**src/rtl/watch_pkg.sv**
```systemverilog
// Shared definitions for the watch/stopwatch digit datapath: run-state encoding,
// BCD constants and the common per-digit moduli.
package watch_pkg;

  typedef enum logic [1:0] {
    STOPPED = 2'b00,
    RUNNING = 2'b01,
    PAUSED  = 2'b10
  } run_state_e;

  localparam logic [3:0] BCD_ZERO = 4'd0;
  localparam logic [3:0] BCD_NINE = 4'd9;

  localparam int SEC_UNITS  = 10;
  localparam int SEC_TENS   = 6;
  localparam int MIN_UNITS  = 10;
  localparam int MIN_TENS   = 6;
  localparam int HOUR_TENS  = 3;

  localparam int MODULO_MIN = 2;
  localparam int MODULO_MAX = 16;

  function automatic bit is_valid_modulo(input int m);
    return (m >= MODULO_MIN) && (m <= MODULO_MAX);
  endfunction

endpackage

```
**src/rtl/digit_run_ctrl.sv**
```systemverilog
// Run-control FSM for one counter digit: STOPPED / RUNNING / PAUSED.
// clear beats stop, stop beats start_resume; running is a registered copy of RUNNING.
module digit_run_ctrl
  import watch_pkg::*;
(
  input  logic       clk,
  input  logic       reset,
  input  logic       start_resume,
  input  logic       stop,
  input  logic       clear,
  output run_state_e state,
  output logic       running
);

  run_state_e state_q;
  run_state_e state_d;
  logic       running_q;

  always_comb begin
    // An unreachable encoding falls back to STOPPED.
    state_d = (state_q inside {STOPPED, RUNNING, PAUSED}) ? state_q : STOPPED;
    if (clear) begin
      state_d = STOPPED;
    end else if (stop) begin
      if (state_q == RUNNING) state_d = PAUSED;
    end else if (start_resume && (state_q != RUNNING)) begin
      state_d = RUNNING;
    end
  end

  always_ff @(posedge clk or negedge reset) begin
    if (!reset) begin
      state_q   <= STOPPED;
      running_q <= 1'b0;
    end else begin
      state_q   <= state_d;
      running_q <= (state_d == RUNNING);
    end
  end

  assign state   = state_q;
  assign running = running_q;

endmodule

```
**src/rtl/mod_n_digit_counter.sv**
```systemverilog
// Single modulo-MODULO display digit with run control, load/clear and same-cycle carry.
// Define DIGIT_COUNTER_DOWN_EN to honour dir (down-count with borrow carry at 0).
module mod_n_digit_counter
  import watch_pkg::*;
#(
  parameter int MODULO = 6,
  parameter int WIDTH  = 4
) (
  input  logic             clk,
  input  logic             reset,
  input  logic             start_resume,
  input  logic             stop,
  input  logic             clear,
  input  logic             tick_in,
  input  logic             load,
  input  logic [WIDTH-1:0] load_value,
  input  logic             dir,
  output logic [WIDTH-1:0] number,
  output logic             carry_out,
  output logic             running,
  output logic             load_err
);

  generate
    if (!is_valid_modulo(MODULO) || ((2 ** WIDTH) < MODULO)) begin : g_bad_cfg
      $error("mod_n_digit_counter: MODULO=%0d does not fit WIDTH=%0d or is outside 2..16",
             MODULO, WIDTH);
    end
  endgenerate

  localparam logic [WIDTH-1:0] TOP_VAL  = WIDTH'(MODULO - 1);
  localparam logic [WIDTH-1:0] ZERO_VAL = '0;
  localparam logic [WIDTH:0]   MOD_EXT  = (WIDTH + 1)'(MODULO);

  run_state_e       state;
  logic [WIDTH-1:0] count_q, count_d;
  logic             load_err_q, load_err_d;
  logic [WIDTH-1:0] step_val;
  logic             at_term;
  logic             tick_en;
  logic             load_ok;

  digit_run_ctrl u_run_ctrl (
    .clk          (clk),
    .reset        (reset),
    .start_resume (start_resume),
    .stop         (stop),
    .clear        (clear),
    .state        (state),
    .running      (running)
  );

`ifdef DIGIT_COUNTER_DOWN_EN
  always_comb begin
    if (dir) begin
      at_term  = (count_q == ZERO_VAL);
      step_val = at_term ? TOP_VAL : (count_q - WIDTH'(1));
    end else begin
      at_term  = (count_q == TOP_VAL);
      step_val = at_term ? ZERO_VAL : (count_q + WIDTH'(1));
    end
  end
`else
  logic unused_dir;
  assign unused_dir = dir;

  always_comb begin
    at_term  = (count_q == TOP_VAL);
    step_val = at_term ? ZERO_VAL : (count_q + WIDTH'(1));
  end
`endif

  assign tick_en = (state == RUNNING) && tick_in;
  assign load_ok = ({1'b0, load_value} < MOD_EXT);

  always_comb begin
    count_d    = count_q;
    load_err_d = 1'b0;
    if (clear) begin
      count_d = ZERO_VAL;
    end else if (load) begin
      // An out-of-range load still wins over a tick: the count simply holds.
      if (load_ok) count_d = load_value;
      else         load_err_d = 1'b1;
    end else if (tick_en) begin
      count_d = step_val;
    end
  end

  always_ff @(posedge clk or negedge reset) begin
    if (!reset) begin
      count_q    <= ZERO_VAL;
      load_err_q <= 1'b0;
    end else begin
      count_q    <= count_d;
      load_err_q <= load_err_d;
    end
  end

  assign number    = count_q;
  assign load_err  = load_err_q;
  assign carry_out = tick_en && !clear && !load && at_term;

endmodule

```
**config.mk**
```make
export PLATFORM = ihp-sg13g2
export DESIGN_NAME = mod_n_digit_counter
export DESIGN_NICKNAME = d
export VERILOG_FILES = /design/src/rtl/watch_pkg.sv /design/src/rtl/digit_run_ctrl.sv /design/src/rtl/mod_n_digit_counter.sv
export SDC_FILE = /design/constraint.sdc
export NUM_CORES = 1
export LEC_CHECK = 0
export ABC_CLOCK_PERIOD_IN_PS = 1700
export BUFFER_PORTS_ARGS = -buffer_cell sg13g2_buf_4
export CORE_AREA = 18 18 81 84
export CTS_CLUSTER_DIAMETER = 40
export CTS_CLUSTER_SIZE = 4
export DETAILED_ROUTE_END_ITERATION = 10
export DIE_AREA = 0 0 99 102
export SYNTH_ARGS = -nofsm -noshare
export SYNTH_HDL_FRONTEND = slang
export SYNTH_SLANG_ARGS = --single-unit
```
**constraint.sdc**
```tcl
create_clock -name clk -period 1.7 [get_ports clk]
set_input_delay 0.425 -clock clk [delete_from_list [all_inputs] [get_ports clk]]
set_output_delay 0.425 -clock clk [all_outputs]
set_load 0.005 [all_outputs]
```
==> metrics.cfg, run 1 <==
[run_status]
status = completed

[place]
pre_cts_ws_ns = 0.281
place_congestion = 0.476
portBuffers = 17
place_hpwl_mm = 1.36

[clock_network]
cts_setup_buffers = 0
root_buffer = buf_2
cts_buffers = 3
htreeDepth = 1
max-clock-path-buffers = 2
cts_hold_buf = 0
cts_tree = done
cts_resized = 0
clk_pin_slew_ns = 0.04
clock-sinks = 7
insertion_delay_ns = 0.15

[global_route]
grt.overflow.total = 0
grt_pass1_wl_mm = 2.54
grt_max_degree = 8
grt.total_usage = 0.0248
grt_pass1_vias = 415
antenna_found_initial = 0

[detailed_routing]
drt-total-wl_mm = 1.66
routed_via_density = 5.68
avgRoutedWirePerCell_um = 24.0
antenna_left = 0
dr.pass1.iters = 4
drc_errors = 0
drt-initial-drc-count = 20
num_vias = 392

[floorplanning]
core_um2 = 4010
tap_cells = 0
pin_count = 19
fp.dieW_um = 99
dieArea_um2 = 10100
die_h_um = 102
rows = 17
start_util = 0.184

[pwr]
leakage_nw = 191
irDropWorstVdd_mv = 2.15
p_per_area_nw_per_um2 = 372

[final_layout]
layout_commonest_cell = buf_4
nNetsFinal = 82
layout-drive-gt1-share = 0.362
fin_util = 0.254
syn2layout_area_growth_pct = 37.8
diodes = 0
fill_cells = 286
final_cell_mix = buf_4 (17), dfrbpq_1 (7), nor2_1 (4), o21ai_1 (4), a21oi_1 (4)

[job]
cap_violations = 0

[worst_setup_path]
crit_path_start_kind = input port
end_kind = output port
reg2reg_depth = 4
critPathArrivalTime_ns = 0.97
critPathRequiredTime_ns = 1.27
critPathKind = in2out
critical_path.max_fanout = 3

[worst_hold_path]
hp-class = reg2reg
min_path_cells = 2

[synth]
synth_top_cell_by_area = dfrbpq_1
ys_top_cells_by_area = dfrbpq_1 (46%), nor2b_2 (5.2%), a21oi_1 (4.9%)
synth_seq_area_share = 0.464
syn_nets = 60
ys_types = 20
syn-instance-count = 48
avgSynthCellArea_um2 = 15.4
yosys_warnings = 1
syn_area_um2 = 738
synth_top_area_share = 0.464
ys_ff_latch = 7

[sta]
worstMarginPinSlew_ns = 0.164
period_needed_ns = 1.39
fin_skew_ns = 0.00337
drv_fanout = 0
final.setup.worst_slack_ns = 0.309
finalHoldViolations = 0
setup_violations = 0
finalMaxSlewViolations = 0
setup_tns_ns = 0
fmax_ghz = 0.719
slew_headroom = 0.935
rsz0062_at_grt = false
finalCritPeriodShare = 0.818

==> sequential cells by signal, summed over array words and instances (netlist names) <==
| name | flops |
|---|---|
| number | 4 |
| u_run_ctrl.state | 2 |
| load_err | 1 |
==> per-stage QoR <==
step / cell area (um2) / hold WS, ns / total power, mW / std cells
CTS: 1020 / 0.340 / 0.383 / 69
floorplan: 738 / 0.306 / 0.270 / 48
finish: 1020 / 0.334 / 0.379 / 69
global route: 1020 / 0.379 / 0.398 / 69
detailed placement: 985 / 0.326 / 0.307 / 65
global placement: 985 / 0.322 / 0.305 / 65
==> synthesized netlist by cell type (all sizes together) <==
| master | number |
|---|---|
| nor2 | 4 |
| mux2 | 1 |
| nand2b | 3 |
| nor4 | 1 |
| xor2 | 1 |
| a21oi | 4 |
| and2 | 2 |
| a21o | 1 |
| or2 | 3 |
| nand3 | 2 |
| a22oi | 3 |
| nor2b | 4 |
| nor3 | 2 |
| dfrbpq | 7 |
| inv | 2 |
| nand2 | 3 |
| o21ai | 4 |
| nand4 | 1 |
==> kinds of logic after synthesis <==
family | after synthesis | synth area share
buf+inv | 2 | 0.0147
mux | 1 | 0.0246
flops | 7 | 0.464
simple gates | 25 | 0.315
xor+xnor | 1 | 0.0197
compound gates | 12 | 0.162
==> layout make-up <==
cell class | count | area, um2 | share of cell area
timing repair buffer | 17 | 247 | 0.242
clock buffer | 3 | 27.2 | 0.0267
inverter | 2 | 10.9 | 0.0107
multi-input combinational | 39 | 385 | 0.378
clock inverter | 1 | 5.44 | 0.00535
sequential | 7 | 343 | 0.337
==> power by group <==
group	internal [mW]	switching, mW
combinational	0.0355	0.0228
clock	0.0366	0.0391
sequential	0.236	0.00911
total	0.308	0.0710
==> worst max-delay path: stages <==
cell and delay, ns:
buf_4 0.07, and2_1 0.10, nand2_1 0.06, nor4_1 0.17, buf_4 0.14
==> path summary, 6_finish.rpt <==
kind	start	end	slack [ns]
max in group asynchronous	reset	number[1]	1.20
setup reg to reg	u_run_ctrl.state[0]	number[0]	0.82
hold / removal	number[3]	number[3]	0.33
setup / recovery	tick_in	carry_out	0.31
hold reg to reg	number[3]	number[3]	0.33
min in group asynchronous	reset	load_err	0.48
==> layer usage <==
layer,vias to the layer above,global-route usage,wire length [um]
Metal2,174,0.0621,878
Metal4,0,0,6
Metal1,216,-,-
Metal3,2,0.0394,770
Metal5,-,0,0
No activity file was read; power rests on OpenSTA's default activity.
==> run 2, diff against run 1 <==
--- a/config.mk
+++ b/config.mk
@@ -5,7 +5,7 @@
 export SDC_FILE = /design/constraint.sdc
 export NUM_CORES = 1
 export LEC_CHECK = 0
-export ABC_CLOCK_PERIOD_IN_PS = 1700
+export ABC_CLOCK_PERIOD_IN_PS = 1300
 export BUFFER_PORTS_ARGS = -buffer_cell sg13g2_buf_4
 export CORE_AREA = 18 18 81 84
 export CTS_CLUSTER_DIAMETER = 40
==> constraint.sdc (replaced) <==
create_clock -name clk -period 1.3 [get_ports clk]
set_input_delay 0.325 -clock clk [delete_from_list [all_inputs] [get_ports clk]]
set_output_delay 0.325 -clock clk [all_outputs]
set_load 0.005 [all_outputs]
==> metrics.cfg, run 2 (same netlist as run 1, synthesis figures left out) <==
[run_status]
status = completed  ; unchanged

[clock_network]
cts_tree = done  ; unchanged
max-clock-path-buffers = 2  ; unchanged
insertion_delay_ns = 0.15  ; about the same
clk_pin_slew_ns = 0.04  ; about the same
clock-sinks = 7  ; unchanged
cts_buffers = 3  ; unchanged
root_buffer = buf_2  ; unchanged
htreeDepth = 1  ; unchanged

[sta]
finalCritPeriodShare = 0.913
fin_skew_ns = 0.00258  ; was 0.00337 ns
drv_fanout = 0  ; unchanged
fmax_ghz = 0.843
fin_hold_ws_ns = 0.308  ; was 0.334 ns
worstMarginPinSlew_ns = 0.120  ; was 0.164 ns
period_needed_ns = 1.19
finalHoldViolations = 0  ; unchanged
setup_tns_ns = 0  ; unchanged
finalMaxSlewViolations = 0  ; unchanged
rsz0062_at_grt = false  ; unchanged
slew_headroom = 0.952  ; was 0.935
setup_violations = 0  ; unchanged

[detailed_routing]
antenna_left = 0  ; unchanged
wl_metal4_um = 20  ; was 6 um
drt-total-wl_mm = 1.70  ; was 1.66 mm
drc_errors = 0  ; unchanged
avgRoutedWirePerCell_um = 22.9  ; was 24.0 um
routed_via_density = 5.69  ; was 5.68
num_vias = 421  ; was 392
metal2_length_um = 902  ; was 878 um
dr.pass1.iters = 4  ; unchanged
highest_layer = Metal4  ; unchanged
drt-initial-drc-count = 22  ; was 20
wl_metal3_um = 774  ; was 770 um

[final_layout]
nNetsFinal = 87  ; was 82
final_cell_mix = buf_4 (17), dfrbpq_1 (7), buf_1 (5)  ; was buf_4 (17), dfrbpq_1 (7), nor2_1 (4), o21ai_1 (4), a21oi_1 (4)
fill_cells = 289  ; was 286
layout-drive-gt1-share = 0.351  ; was 0.362
layout_commonest_cell = buf_4  ; unchanged
largest_register_ffs = 4  ; unchanged
syn2layout_area_growth_pct = 44.2  ; was 37.8%
diodes = 0  ; unchanged

[worst_setup_path]
end_kind = output port  ; unchanged
r2r-end = number[3]  ; was number[0]
reg2reg_depth = 5  ; was 4
cp_slowest_cell = dfrbpq_1  ; was nor4_1
critPathRequiredTime_ns = 0.98  ; was 1.27 ns
path_cells = nor2b_2 -> nand2_1 -> nor4_2 -> buf_4  ; was buf_4 -> and2_1 -> nand2_1 -> nor4_1 -> buf_4
r2r_slack_ns = 0.37  ; was 0.82 ns
worstReg2RegStart = u_run_ctrl.state[0]  ; unchanged
crit_path_start_kind = register  ; was input port
cp-startpoint = u_run_ctrl.state[0]  ; was tick_in
critPathArrivalTime_ns = 0.86  ; was 0.97 ns
critPathKind = reg2out  ; was in2out
critical_path.max_fanout = 5  ; was 3
slowest_delay_ns = 0.20  ; was 0.17 ns

[job]
cap_violations = 0  ; unchanged

[floorplanning]
tap_cells = 0  ; unchanged
fp.dieW_um = 99  ; unchanged
rows = 17  ; unchanged
core_um2 = 4010  ; unchanged
dieArea_um2 = 10100  ; unchanged
die_h_um = 102  ; unchanged
pin_count = 19  ; unchanged
start_util = 0.184  ; unchanged

[pwr]
p_sw_mw = 0.0918  ; was 0.0710 mW
internal_power_mw = 0.405  ; was 0.308 mW
irDropWorstVdd_mv = 1.79  ; was 2.15 mV
combPwrFrac = 0.168  ; was 0.154
pwr-share-clk = 0.194  ; was 0.200
leakage_nw = 188  ; was 191 nW
sw_frac_of_total = 0.185  ; was 0.187
p_per_area_nw_per_um2 = 467  ; was 372 nW/um2
pwr-share-seq = 0.638  ; was 0.646

[global_route]
grt.overflow.total = 0  ; unchanged
grt_pass1_wl_mm = 2.49  ; was 2.54 mm
antenna_found_initial = 0  ; unchanged
grt_max_degree = 8  ; unchanged
grt_pass1_vias = 400  ; was 415
grt.total_usage = 0.0243  ; was 0.0248

[worst_hold_path]
worstHoldStart = stop  ; was number[3]
hp-class = in2reg  ; was reg2reg
min_path_cells = 2  ; unchanged
min_to = u_run_ctrl.state[0]  ; was number[3]

[place]
portBuffers = 17  ; unchanged
place_hpwl_mm = 1.33  ; was 1.36 mm
place_congestion = 0.476  ; about the same

run 2: cell count changes in the layout (fill, tap and decap cells not counted):
| cell | change |
|---|---|
| buf_1 | +5 |
| nor4_2 | +1 |
| nor4_1 | -1 |
run 2: how the worst max path moves through the flow:
stage | end | slack [ns] | cells past startpoint
detailed placement | carry_out | 0.08 | 5
global placement | carry_out | 0.1 | 5
CTS | carry_out | 0.005 | 4
finish | carry_out | 0.11 | 4
global route | carry_out | 0.03 | 4
floorplan | carry_out | 0.37 | 3
run 2: metal layers:
metal	track usage	vias to the layer above
Metal1	-	227
Metal2	0.0602	186
Metal3	0.0390	8
Metal4	0	0
Metal5	0	-
run 2: what timing repair did:
item                       4_1_cts  5_1_grt
gates resized for setup          0        1
hold buffers                     0        0
setup buffers                    0        4
setup endpoints to repair        0        1
run 2: through the flow:
| step | cell area, um2 | total power, mW | utilization | cells | worst slack (ns) |
|---|---|---|---|---|---|
| after global routing | 1070 | 0.523 | 0.266 | 74 | 0.0303 |
| final | 1070 | 0.497 | 0.266 | 74 | 0.113 |
| after global placement | 992 | 0.401 | 0.248 | 66 | 0.0962 |
| after detailed placement | 992 | 0.402 | 0.248 | 66 | 0.0785 |
| after CTS | 1030 | 0.500 | 0.256 | 70 | 0.00514 |
| after floorplan | 738 | 0.353 | - | 48 | 0.366 |
run 2: final cells by class:
class	count	area [um2]	share of cell area
inverters	2	10.9	0.0102
clock inverters	1	5.44	0.00511
repair buffers	22	283	0.266
flip-flops and latches	7	343	0.322
clock buffers	3	27.2	0.0256
multi-input cells	39	396	0.371
run 2: worst max-delay path: cells and delay by family (launching register included):
| kind | cells | cell delay [ns] |
|---|---|---|
| and+or+nand+nor | 3 | 0.39 |
| buffers and inverters | 1 | 0.13 |
| DFF | 1 | 0.20 |
run 2: power by group through the flow:
stage                     combinational (mW)  clock [mW]  sequential (mW)
after global routing                  0.0930       0.111            0.318
after global placement                0.0805           0            0.320
final                                 0.0838      0.0964            0.317
after floorplan                       0.0324           0            0.321
after detailed placement              0.0815           0            0.320
after CTS                             0.0818       0.102            0.316
==> run 3, diff against run 2 <==
--- a/config.mk
+++ b/config.mk
@@ -7,11 +7,14 @@
 export LEC_CHECK = 0
 export ABC_CLOCK_PERIOD_IN_PS = 1300
 export BUFFER_PORTS_ARGS = -buffer_cell sg13g2_buf_4
+export CELL_PAD_IN_SITES_DETAIL_PLACEMENT = 1
+export CELL_PAD_IN_SITES_GLOBAL_PLACEMENT = 2
 export CORE_AREA = 18 18 81 84
 export CTS_CLUSTER_DIAMETER = 40
 export CTS_CLUSTER_SIZE = 4
 export DETAILED_ROUTE_END_ITERATION = 10
 export DIE_AREA = 0 0 99 102
+export PLACE_DENSITY_LB_ADDON = 0.1
 export SYNTH_ARGS = -nofsm -noshare
 export SYNTH_HDL_FRONTEND = slang
 export SYNTH_SLANG_ARGS = --single-unit
==> metrics.cfg, run 3 (same netlist as run 1, synthesis figures left out) <==
[global_route]
grt.overflow.total = 0  ; unchanged
antenna_found_initial = 0  ; unchanged
grt.total_usage = 0.0275  ; was 0.0243
grt_max_degree = 8  ; unchanged
grt_pass1_wl_mm = 2.89  ; was 2.49 mm
grt_pass1_vias = 435  ; was 400

[floorplanning]
fp.dieW_um = 99  ; unchanged
core_um2 = 4010  ; unchanged
tap_cells = 0  ; unchanged
dieArea_um2 = 10100  ; unchanged
pin_count = 19  ; unchanged
rows = 17  ; unchanged
start_util = 0.184  ; unchanged
die_h_um = 102  ; unchanged

[final_layout]
fill_cells = 308  ; was 289
seqCellArea_um2 = 343  ; unchanged
layout-drive-gt1-share = 0.361  ; was 0.351
diodes = 0  ; unchanged
nNetsFinal = 85  ; was 87
fin_util = 0.262  ; was 0.266
multi_input_area_um2 = 396  ; unchanged
layout_commonest_cell = buf_4  ; unchanged
largest_register_ffs = 4  ; unchanged
final_cell_mix = buf_4 (17), dfrbpq_1 (7), nor2_1 (4), o21ai_1 (4), a21oi_1 (4)  ; was buf_4 (17), dfrbpq_1 (7), buf_1 (5)
syn2layout_area_growth_pct = 42.3  ; was 44.2%
final_area_um2 = 1050  ; was 1070 um2

[detailed_routing]
avgRoutedWirePerCell_um = 25.4  ; was 22.9 um
metal2_length_mm = 1.05  ; was 902 um
drt-total-wl_mm = 1.83  ; was 1.70 mm
drc_errors = 0  ; unchanged
num_vias = 386  ; was 421
drt-initial-drc-count = 24  ; was 22
dr.pass1.iters = 2  ; was 4
wl_metal3_um = 778  ; was 774 um
routed_via_density = 5.36  ; was 5.69
antenna_left = 0  ; unchanged
wl_metal4_um = 0  ; was 20 um

[clock_network]
max-clock-path-buffers = 2  ; unchanged
root_buffer = buf_2  ; unchanged
cts_tree = done  ; unchanged
clock-sinks = 7  ; unchanged
insertion_delay_ns = 0.15  ; about the same
htreeDepth = 1  ; unchanged
cts_buffers = 3  ; unchanged
cts_hold_buf = 0  ; unchanged
clk_pin_slew_ns = 0.05  ; was 0.04 ns

[pwr]
finalPower_mw = 0.500  ; was 0.497 mW
leakage_nw = 183  ; was 188 nW
p_per_area_nw_per_um2 = 476  ; was 467 nW/um2
irDropWorstVdd_mv = 1.52  ; was 1.79 mV

[place]
portBuffers = 17  ; unchanged
place_hpwl_mm = 1.52  ; was 1.33 mm
placed_area_um2 = 1010  ; was 992 um2
pre_cts_ws_ns = 0.0529  ; was 0.0785 ns
place_congestion = 0.470  ; was 0.476

[run_status]
status = completed  ; unchanged

[sta]
drv_fanout = 0  ; unchanged
setup_tns_ns = 0  ; unchanged
final.setup.worst_slack_ns = 0.124  ; was 0.113 ns
rsz0062_at_grt = false  ; unchanged
period_needed_ns = 1.18  ; was 1.19 ns
finalMaxSlewViolations = 0  ; unchanged
fmax_ghz = 0.850  ; was 0.843 GHz
worstMarginPinSlew_ns = 0.130  ; was 0.120 ns
finalCritPeriodShare = 0.905  ; was 0.913
fin_skew_ns = 0.000120  ; was 0.00258 ns
setup_violations = 0  ; unchanged
slew_headroom = 0.948  ; was 0.952
finalHoldViolations = 0  ; unchanged

[worst_setup_path]
end_kind = output port  ; unchanged
critPathArrivalTime_ns = 0.85  ; was 0.86 ns
critPathRequiredTime_ns = 0.98  ; about the same
crit_path_start_kind = input port  ; was register
critical_path.max_fanout = 3  ; was 5
critPathKind = in2out  ; was reg2out

[worst_hold_path]
hp-class = in2reg  ; unchanged

[job]
cap_violations = 0  ; unchanged

## run 3: cell count changes in the layout (fill, tap and decap cells not counted), sizes merged
| cell | delta |
|---|---|
| buf | -2 |
## run 3: worst paths after layout
path	from	to	slack, ns	depth (start not counted)
setup / recovery	tick_in	carry_out	0.12	5
hold / removal	stop	u_run_ctrl.state[0]	0.30	2
setup reg to reg	u_run_ctrl.state[0]	number[0]	0.35	5
hold reg to reg	number[3]	number[3]	0.35	2
max in group asynchronous	reset	u_run_ctrl.state[1]	0.89	1
min in group asynchronous	reset	u_run_ctrl.state[0]	0.39	1
## run 3: worst max-delay path: stages
cell and delay (ns):
buf_4 0.08, and2_1 0.10, nand2_1 0.08, nor4_2 0.15
buf_4 0.13
## run 3: power by group
part | switching [mW] | internal [mW]
clock network | 0.0515 | 0.0479
logic | 0.0348 | 0.0485
registers | 0.00910 | 0.308
total | 0.0954 | 0.404
## run 3: through the flow
| step | hold slack, ns | instances |
|---|---|---|
| 3_5_place_dp | 0.341 | 68 |
| 4_1_cts | 0.301 | 72 |
| 5_1_grt | 0.295 | 72 |
| 2_1_floorplan | 0.306 | 48 |
| 6_report | 0.304 | 72 |
| 3_3_place_gp | 0.338 | 68 |
## run 3: timing repair
| item | in CTS | in global routing |
|---|---|---|
| gates resized for setup | 0 | 1 |
| setup buffers | 0 | 0 |
| setup endpoints to repair | 0 | 1 |
## run 3: final cells by class
type,instances,area share
multi-input cells,39,0.377
repair buffers,20,0.256
clock inverters,1,0.00518
inverters,2,0.0104
clock buffers,3,0.0259
flip-flops and latches,7,0.326
## run 3: layer usage
layer / up-vias / GRT usage / share of wire
Metal1: 222 / - / -
Metal2: 164 / 0.0710 / 0.57
Metal3: 0 / 0.0420 / 0.43
Metal4: 0 / 0 / 0
Metal5: - / 0 / 0
